==> src/rtl/fetch_queue.sv <==
// fetch_queue: fetch-bundle FIFO between the fetch unit and the IF/ID register.
// Lets I-cache fetch run ahead of decode back-pressure.
//
// The head entry is presented first-word-fall-through. When the queue is
// empty, a bubble is presented instead: pc, recv_pc and pred are 0, and inst
// is NOP_INST.
//
// Ports:
//   clk, rst                 clock (rising edge), async active-high reset
//   fetch_valid              fetch unit presents a bundle
//   pc/inst/recv_pc_fetch_in bundle payload; pred_result_in carries the
//                            per-slot prediction bits
//   fetch_ready              queue can accept a push (= ~full)
//   stall                    head is held (not consumed) while high
//   flush                    empties the queue at the next edge
//   *_to_dec                 head payload, or the bubble when empty
//   q_valid                  head valid (= ~empty)
//   q_count                  occupancy, 0..DEPTH
module fetch_queue #(
  parameter int          DEPTH    = 4,
  parameter int          PTR_W    = 2,
  parameter logic [63:0] NOP_INST = 64'h0
) (
  input  logic             clk,
  input  logic             rst,
  input  logic             fetch_valid,
  input  logic [63:0]      pc_fetch_in,
  input  logic [63:0]      inst_fetch_in,
  input  logic [63:0]      recv_pc_fetch_in,
  input  logic [3:0]       pred_result_in,
  output logic             fetch_ready,
  input  logic             stall,
  input  logic             flush,
  output logic [63:0]      pc_to_dec,
  output logic [63:0]      inst_to_dec,
  output logic [63:0]      recv_pc_to_dec,
  output logic [3:0]       pred_result_to_dec,
  output logic             q_valid,
  output logic [PTR_W:0]   q_count
);

  // 196-bit entry
  typedef struct packed {
    logic [63:0] pc;
    logic [63:0] inst;
    logic [63:0] recv_pc;
    logic [3:0]  pred;
  } entry_t;

  entry_t             r_mem [DEPTH];
  logic [PTR_W-1:0]   r_rd_ptr, r_wr_ptr;
  logic [PTR_W:0]     r_count;

  logic   w_full, w_empty, w_push, w_pop;
  entry_t w_head;

  assign w_full  = (r_count == (PTR_W+1)'(DEPTH));
  assign w_empty = (r_count == '0);
  // Flush wins over both sides; a bundle offered alongside flush is dropped.
  assign w_push  = fetch_valid & ~w_full & ~flush;
  assign w_pop   = ~w_empty & ~stall & ~flush;

  always_ff @(posedge clk or posedge rst) begin
    if (rst) begin
      r_rd_ptr <= '0;
      r_wr_ptr <= '0;
      r_count  <= '0;
    end else if (flush) begin
      r_rd_ptr <= '0;
      r_wr_ptr <= '0;
      r_count  <= '0;
    end else begin
      if (w_push) r_wr_ptr <= r_wr_ptr + PTR_W'(1);
      if (w_pop)  r_rd_ptr <= r_rd_ptr + PTR_W'(1);
      case ({w_push, w_pop})
        2'b10:   r_count <= r_count + (PTR_W+1)'(1);
        2'b01:   r_count <= r_count - (PTR_W+1)'(1);
        default: r_count <= r_count;
      endcase
    end
  end

  // Storage needs no reset: count gates every read.
  always_ff @(posedge clk) begin
    if (w_push) r_mem[r_wr_ptr] <= '{pc: pc_fetch_in, inst: inst_fetch_in,
                                     recv_pc: recv_pc_fetch_in, pred: pred_result_in};
  end

  assign w_head = r_mem[r_rd_ptr];

  always_comb begin
    pc_to_dec          = 64'h0;
    inst_to_dec        = NOP_INST;
    recv_pc_to_dec     = 64'h0;
    pred_result_to_dec = 4'h0;
    if (!w_empty) begin
      pc_to_dec          = w_head.pc;
      inst_to_dec        = w_head.inst;
      recv_pc_to_dec     = w_head.recv_pc;
      pred_result_to_dec = w_head.pred;
    end
  end

  assign fetch_ready = ~w_full;
  assign q_valid     = ~w_empty;
  assign q_count     = r_count;

endmodule

==> config.mk <==
export PLATFORM = asap7
export DESIGN_NAME = fetch_queue
export DESIGN_NICKNAME = d
export VERILOG_FILES = /design/src/rtl/fetch_queue.sv
export SDC_FILE = /design/constraint.sdc
export NUM_CORES = 1
export LEC_CHECK = 0
export ABC_AREA = 1
export BUFFER_PORTS_ARGS = -buffer_cell BUFx2_ASAP7_75t_R
export CORE_UTILIZATION = 60
export CORNER = TC
export DETAILED_ROUTE_END_ITERATION = 8
export GPL_TIMING_DRIVEN = 0
export PLACE_DENSITY = 0.92
export SLEW_MARGIN = 20
export SYNTH_ARGS = -nofsm -noshare
export SYNTH_HDL_FRONTEND = slang
export SYNTH_SLANG_ARGS = --single-unit
==> constraint.sdc <==
# times in ps, capacitances in fF
create_clock -name clk -period 353 [get_ports clk]
set_input_delay 35.3 -clock clk [delete_from_list [all_inputs] [get_ports clk]]
set_output_delay 35.3 -clock clk [all_outputs]
set_load 5 [all_outputs]
Word level (Yosys, flattened, before mapping)
Memories as Yosys holds them, arrays and structs flattened.
Cells that the tools add are included.
Storage, ports and cells
  bits in writable memories: 784
  latch bits: 0
  memory bits (read-only): 0
  word-level logic and storage cells: 35
  bits in registers: 7
  output and inout bits: 201
  memories: 1
Memory list
  r_mem: words 4, width 196, rd ports 1, clocked after memory_dff 0, wr ports 1, RTL line 50  | entry_t r_mem [DEPTH];
Cells by class
  bitwise operators: 8
  div/mod/pow operators: 0
  muxes and demuxes: 12
  eq/ne operators: 3
  add/subtract/negate cells: 4
  $lt $le $gt $ge: 0
  multiply operators: 0
  shift operators: 0
  reduce and logical (&&, ||, !) cells: 4
Operators with widths (count)
  $mux 64: 3
  $mux 2: 4
  $pmux 3 s2: 1
  $add 2x1->2 const B: 2
  $and 1x1->1: 4
  $mux 4: 1
  $not 1->1: 4
  $reduce_bool 2->1: 2
  $add 3x1->3 const B: 1
  $eq 3x3->1 const B: 1
  $logic_not 3->1: 1
  $mux 3: 1
  $reduce_bool 3->1: 1
  $sub 3x1->3 const B: 1
  $eq 2x1->1 const B: 1
  $eq 2x2->1 const B: 1
  $mux 1: 2

Longest topological paths before layout
Gate-level depths: netlist of the first run.
  word-level depth: 7
  depth in mapped cells: 9
  mapped depth without buffers: 7

Worst setup path after synthesis of the first run
Ideal clock, no wire load.
  path type: register -> output
  start: register r_count[2], in the netlist q_count[2]
  end: output port pc_to_dec[10]
  cell stages (with the launch flop): 6
  data required time: 317.7 ps
  path slack: 54.4 ps
  arrival: 263.3 ps
  cells stage by stage: DFFASRHQNx1 -> INVx2 -> NOR2x1 -> BUFx2 -> BUFx3 -> AOI21x1
On the way
  cells in the longest elaborated chain, start to end: 2
RTL lines
  start: declaration: RTL line 52  | logic [PTR_W:0] r_count;
  start signal: assignment: RTL line 76  | 2'b10: r_count <= r_count + (PTR_W+1)'(1);
  start signal: assignment: RTL line 77  | 2'b01: r_count <= r_count - (PTR_W+1)'(1);
  start signal: assignment: RTL line 78  | default: r_count <= r_count;
  $logic_not 3->1: RTL line 58  | assign w_empty = (r_count == '0);
  $mux 64: RTL line 96  | if (!w_empty) begin
  end: declaration: RTL line 34  | output logic [63:0] pc_to_dec,
Every way passes these cells.

Final worst setup path of the first run
  start: register r_rd_ptr[0]
  end: output port inst_to_dec[44]
On the way
  cells in the longest elaborated chain, start to end: 2
RTL lines
  start: declaration: RTL line 51  | logic [PTR_W-1:0] r_rd_ptr, r_wr_ptr;
  start signal: assignment: RTL line 74  | if (w_pop) r_rd_ptr <= r_rd_ptr + PTR_W'(1);
  $mem_v2 4x196
  $mux 64: RTL line 96
  end: declaration: RTL line 35  | output logic [63:0] inst_to_dec,
Every way passes these cells.

==> results_dict.tcl, run 1 <==
set metrics [dict create \
    path_class "register to primary output" \
    cellLeakagePower_nw 693 \
    vias 42230 \
    vias_per_cell 7.97 \
    critPathMaxFanout 10 \
    drc 0 \
    design_area_um2 672 \
    fin_cells 5299 \
    routed_wl_um 14900 \
    hold_depth 5 \
    min_to "r_mem[2][77]$_DFFE_PP_" \
    port_buffers 400 \
    h-tree-depth 2 \
    power_density_mw_per_mm2 17700 \
    io_pins 402 \
    grt_overflow 0 \
    finalSetupViolCount 197 \
    wl_per_cell_um 2.80 \
    ys_types 24 \
    skew_ps 11.2 \
    crit_chain "BUFx6f > BUFx4f > BUFx3 > AO21x1 > AO21x1 > AOI21x1 > BUFx3" \
    place_area_um2 580 \
    synth-seq-area-share_pct 42.6 \
    peakVddDrop_mv 6.97 \
    worstSetupEndpointType "primary output" \
    antenna_cells 0 \
    core-area_um2 900 \
    synth_top_cell_area_share_pct 42.1 \
    maxSlewViolCount 0 \
    clk_pin_slew_worst_paths_ps 18 \
    reg2reg_from "q_count[0]$_DFFE_PP0P_" \
    mostFrequentLayoutCell "BUFx2" \
    maxCapViolations 0 \
    r2r_cells 10 \
    gp_congestion 0.570 \
    cts_tree "built" \
    yosysTopAreaCell "DFFHQNx1" \
    outcome "finished, violations left" \
    rows 111 \
    period_minus_slack_ps 407 \
    clock.fmax_ghz 2.46 \
    die_x_um 32.1 \
    drt_iter0_markers 659 \
    cp_slowest_cell "DFFASRHQNx1" \
    synth.avg_cell_area_um2 0.146 \
    die_y_um 32.1 \
    multiInputGateArea_um2 267 \
    worst_slew_pin_slew_ps 69.7 \
    register_area_um2 231 \
    track_usage_pct 16.9 \
    required_ps 318 \
    final_cell_mix "BUFx2, OAI21x1, AO21x1" \
    slew_headroom_pct 78.2 \
    hold_viol 0 \
    drive_above_1_share_pct 36.2 \
    grt_max_degree 26 \
    violations "setup timing" \
    finalCritPeriodShare_pct 115 \
    start_util_pct 60.3 \
    setup_ws_ps -53.9 \
    grt_pass1_wl_um 22200 \
    crit_arrival_ps 372 \
    grt_pass1_vias 39246 \
    r2r_setup_slack_ps 5 \
    dp_slack_ps -36.3 \
    clk_latency_ps 101 \
    synth_area_um2 543 \
    hp-start "inst_fetch_in[9]" \
    cts_inserted_buffers 43 \
    max_stage_delay_ps 61 \
    cts_buffer_depth 3 \
    cts-root-buf "BUFx8" \
    detail-route-antenna-nets 0 \
    fin_total_pwr_mw 11.9 \
    synthTopCellsByArea "DFFHQNx1, OAI21x1, AO21x1" \
    fill_cells 3359 \
    async_flop_share_pct 0.885 \
    hold_class "input pin to register" \
    finalNetCount 5188 \
    cts.sinks 791 \
    first_pass_iters 4 \
    reg2reg_to "r_mem[1][123]$_DFFE_PP_" \
    synthFlopType "DFFHQNx1" \
    rsz0062_at_grt "true" \
    die_area_mm2 0.00103 \
    cp-start-kind "register" \
    dp_hpwl_um 9160 \
    netlist_instances 3724 \
    yosys_warnings 1 \
    ys_ff_latch 791 \
    areaGrowthSynthToFinish_pct 23.9 \
    place_inst 4408 \
]
==> timing repair <==
action / 4_1_cts / 5_1_grt
setup buffers: 9 / 4
hold buffers: 786 / 2
setup endpoints to repair: 197 / 219
gates resized for setup: 405 / 98
gates cloned: 10 / 2
pin swaps: 2 / 29
hold endpoints to repair: 798 / 2
==> flip-flops by register name, summed over array words and instances (netlist names) <==
signal / flops
r_mem: 784
r_wr_ptr: 2
r_rd_ptr: 2
q_count: 3
==> synth_stat cells (4+ instances only) <==
library cell,number
AOI21x1,199
DFFASRHQNx1,7
BUFx3,22
NOR2x1,7
OAI21x1,790
BUFx12f,83
NAND2x1,602
BUFx2,145
NAND2x2,191
AO21x1,787
BUFx4f,61
AND3x1,4
DFFHQNx1,784
INVx1,10
BUFx6f,17
==> critical path: cells and delay by family, from the launching register on <==
family | cells | cell delay [ps]
AO/OA/AOI/OAI | 3 | 73
flip-flops | 1 | 61
buffers and inverters | 4 | 125
==> layout make-up <==
cell class	count	share of cell area (%)
well taps	278	1.21
repair inverters	1	0.0130
plain buffers	327	7.74
clock buffers	70	2.61
clock inverters	9	0.210
multi-input cells	2591	39.7
repair buffers	1212	13.9
flip-flops and latches	791	34.4
tie cells	7	0.0455
inverters	13	0.117
==> through the flow <==
step	hold slack [ps]	utilization, %	setup TNS, ps
finish	3.49	74.7	-7575
global route	0.207	74.7	-10402
CTS	0.107	74.3	-7920
detailed placement	50.6	64.5	-2917
global placement	50.1	64.5	-2919
floorplan	28.9	-	0
==> how the worst max path moves through the flow <==
stage / start / to / slack, ps / depth (start not counted)
2_1_floorplan: q_count[2]$_DFFE_PP0P_ / pc_to_dec[10] / 54 / 5
3_3_place_gp: q_count[1]$_DFFE_PP0P_ / inst_to_dec[3] / -35 / 6
3_5_place_dp: q_count[1]$_DFFE_PP0P_ / inst_to_dec[3] / -36 / 6
6_report: r_rd_ptr[0]$_DFFE_PP0P_ / inst_to_dec[44] / -54 / 7
5_1_grt: r_rd_ptr[0]$_DFFE_PP0P_ / inst_to_dec[44] / -65 / 7
4_1_cts: r_rd_ptr[1]$_DFFE_PP0P_ / inst_to_dec[44] / -51 / 8
==> cells by family (layout without fill, tap and decap cells) <==
logic type      Yosys count  count (layout)  share of synthesized area, %
flops                   791             791                          42.6
other cells               1               7                       0.00806
buf+inv                 341            1632                          8.20
simple gates            812             812                          15.2
compound gates         1779            1779                          34.0
==> per-layer routing <==
metal	GRT usage [%]	wire length, um	vias up
M4	4.27	1940	555
M5	4.40	639	4
M7	0	0	-
M6	0	1	0
M1	-	-	15169
M2	35.8	4530	22965
M3	37.1	7750	3537
==> power by group <==
part           internal [mW]  switching [mW]  leakage (nW)
logic                   2.15            2.74           486
registers               4.28           0.719           178
clock network           1.05           0.961          28.3
Power figures use the tool's default switching activity.
==> run 2: changes to the inputs <==
Settings changed: GPL_TIMING_DRIVEN 0 to default, RECOVER_POWER from default to 50.
==> results_dict.tcl, run 2 (synthesis gave the netlist of run 1 again) <==
set metrics [dict create \
    first_pass_iters 4 \
    worst_slew_pin_slew_ps 170 \
    grt_max_degree 96 \
    maxSlewViolCount 0 \
    min_to "r_mem[2][55]$_DFFE_PP_" \
    place_inst 4231 \
    finalNetCount 5009 \
    setup_ws_ps -86.1 \
    crit_chain "BUFx10 > BUFx6f > BUFx12f > AO21x1 > AO21x1 > AOI21x1 > BUFx2" \
    reg2reg_from "q_count[0]$_DFFE_PP0P_" \
    grt_pass1_vias 37715 \
    mostFrequentLayoutCell "BUFx2" \
    outcome "finished, violations left" \
    hp-start "recv_pc_fetch_in[51]" \
    path_class "register to primary output" \
    wl_per_cell_um 2.56 \
    grt_pass1_wl_um 20000 \
    vias 40536 \
    core-area_um2 900 \
    maxCapViolations 0 \
    reg2reg_to "r_mem[0][155]$_DFFE_PP_" \
    antenna_cells 0 \
    drc 0 \
    peakVddDrop_mv 7.83 \
    cpMostUsedCell "AO21x1" \
    final_cell_mix "BUFx2, OAI21x1, AO21x1" \
    worstSetupEndpointType "primary output" \
    die_x_um 32.1 \
    finalCritPeriodShare_pct 124 \
    drt_iter0_markers 779 \
    top_register "r_mem" \
    finalSetupViolCount 197 \
    cts_inserted_buffers 43 \
    die_area_mm2 0.00103 \
    gp_congestion 0.569 \
    largest_reg_flops 784 \
    worst-path-buf-inv 4 \
    slew_headroom_pct 46.9 \
    clk_latency_ps 99 \
    fin_cells 5119 \
    drive_above_1_share_pct 33.9 \
    cts_tree "built" \
    critPathTopFamily "buffers and inverters" \
    h-tree-depth 2 \
    rsz0062_at_grt "true" \
    vias_per_cell 7.92 \
    io_pins 402 \
    cp-start-kind "register" \
    required_ps 318 \
    areaGrowthSynthToFinish_pct 17.7 \
    hold_viol 0 \
    crit_arrival_ps 404 \
    routed_wl_um 13100 \
    power_density_mw_per_mm2 18100 \
    hold_depth 5 \
    clk_pin_slew_worst_paths_ps 18 \
    clock.fmax_ghz 2.28 \
    cts-root-buf "BUFx8" \
    hold_class "input pin to register" \
    rows 111 \
    wl_m2_um 3950 \
    r2r_setup_slack_ps 12 \
    cts_buffer_depth 3 \
    crit_path_start "r_rd_ptr[0]$_DFFE_PP0P_" \
    critPathMaxFanout 50 \
    cellLeakagePower_nw 611 \
    worst_hold_slack_ps 4.76 \
    dp_hpwl_um 7500 \
    r2r_cells 8 \
    max_stage_delay_ps 69 \
    fin_total_pwr_mw 11.6 \
    detail-route-antenna-nets 0 \
    grt_overflow 0 \
    tns_ps -9911 \
    port_buffers 401 \
    die_y_um 32.1 \
    skew_ps 9.39 \
    cts.sinks 791 \
    violations "setup timing" \
    cp_slowest_cell "DFFASRHQNx1" \
    m4_length_um 1740 \
    routed-wl-m3_um 6920 \
    period_minus_slack_ps 439 \
    start_util_pct 60.3 \
    track_usage_pct 14.8 \
    topRoutingLayerUsed "M5" \
]
run 2: repair_timing:
action | CTS | global route
endpoints found under the hold margin | 798 | 0
hold buffers | 787 | 0
pin swaps | 39 | 42
setup buffers | 7 | 11
gates resized for setup | 89 | 56
cloned | 1 | 4
setup endpoints to repair | 197 | 197
run 2: layout make-up:
class                   count  area (um^2)
flip-flops and latches    791          231
repair buffers           1361          112
fillers                  3052          261
well taps                 278         8.11
multi-input cells        2591          267
clock inverters            14         1.56
clock buffers              64         17.6
tie cells                   7        0.306
inverters                  13        0.758
run 2: per-stage QoR:
stage          instance area [um^2]  worst slack (ps)  utilization, %
2_1_floorplan                   543              54.4               -
3_3_place_gp                    556              10.4            61.8
3_5_place_dp                    556              6.11            61.8
4_1_cts                         635             -55.9            70.6
5_1_grt                         639             -87.3            71.0
6_report                        639             -86.1            71.0
run 2: where the power goes:
group	internal (mW)	switching (mW)
Clock	1.07	0.974
Combinational	1.92	2.61
Sequential	4.28	0.734
Total	7.27	4.32
run 2: how the worst max path moves through the flow:
stage	end	cells after the start
after floorplan	pc_to_dec[10]	5
after global placement	pc_to_dec[20]	6
after detailed placement	pc_to_dec[16]	6
after CTS	inst_to_dec[40]	6
after global routing	inst_to_dec[27]	7
final	inst_to_dec[27]	7
run 2: worst min-delay path, cell delays in order:
cell,delay [ps]
BUFx2,15
BUFx2,18
BUFx2,25
NAND2x1,17
OAI21x1,8
run 2: metal layers:
layer	vias up	GRT usage (%)
M4	455	2.94
M5	0	3.70
M3	3393	32.4
M6	0	0
M2	21878	32.5
M7	-	0
M1	14810	-
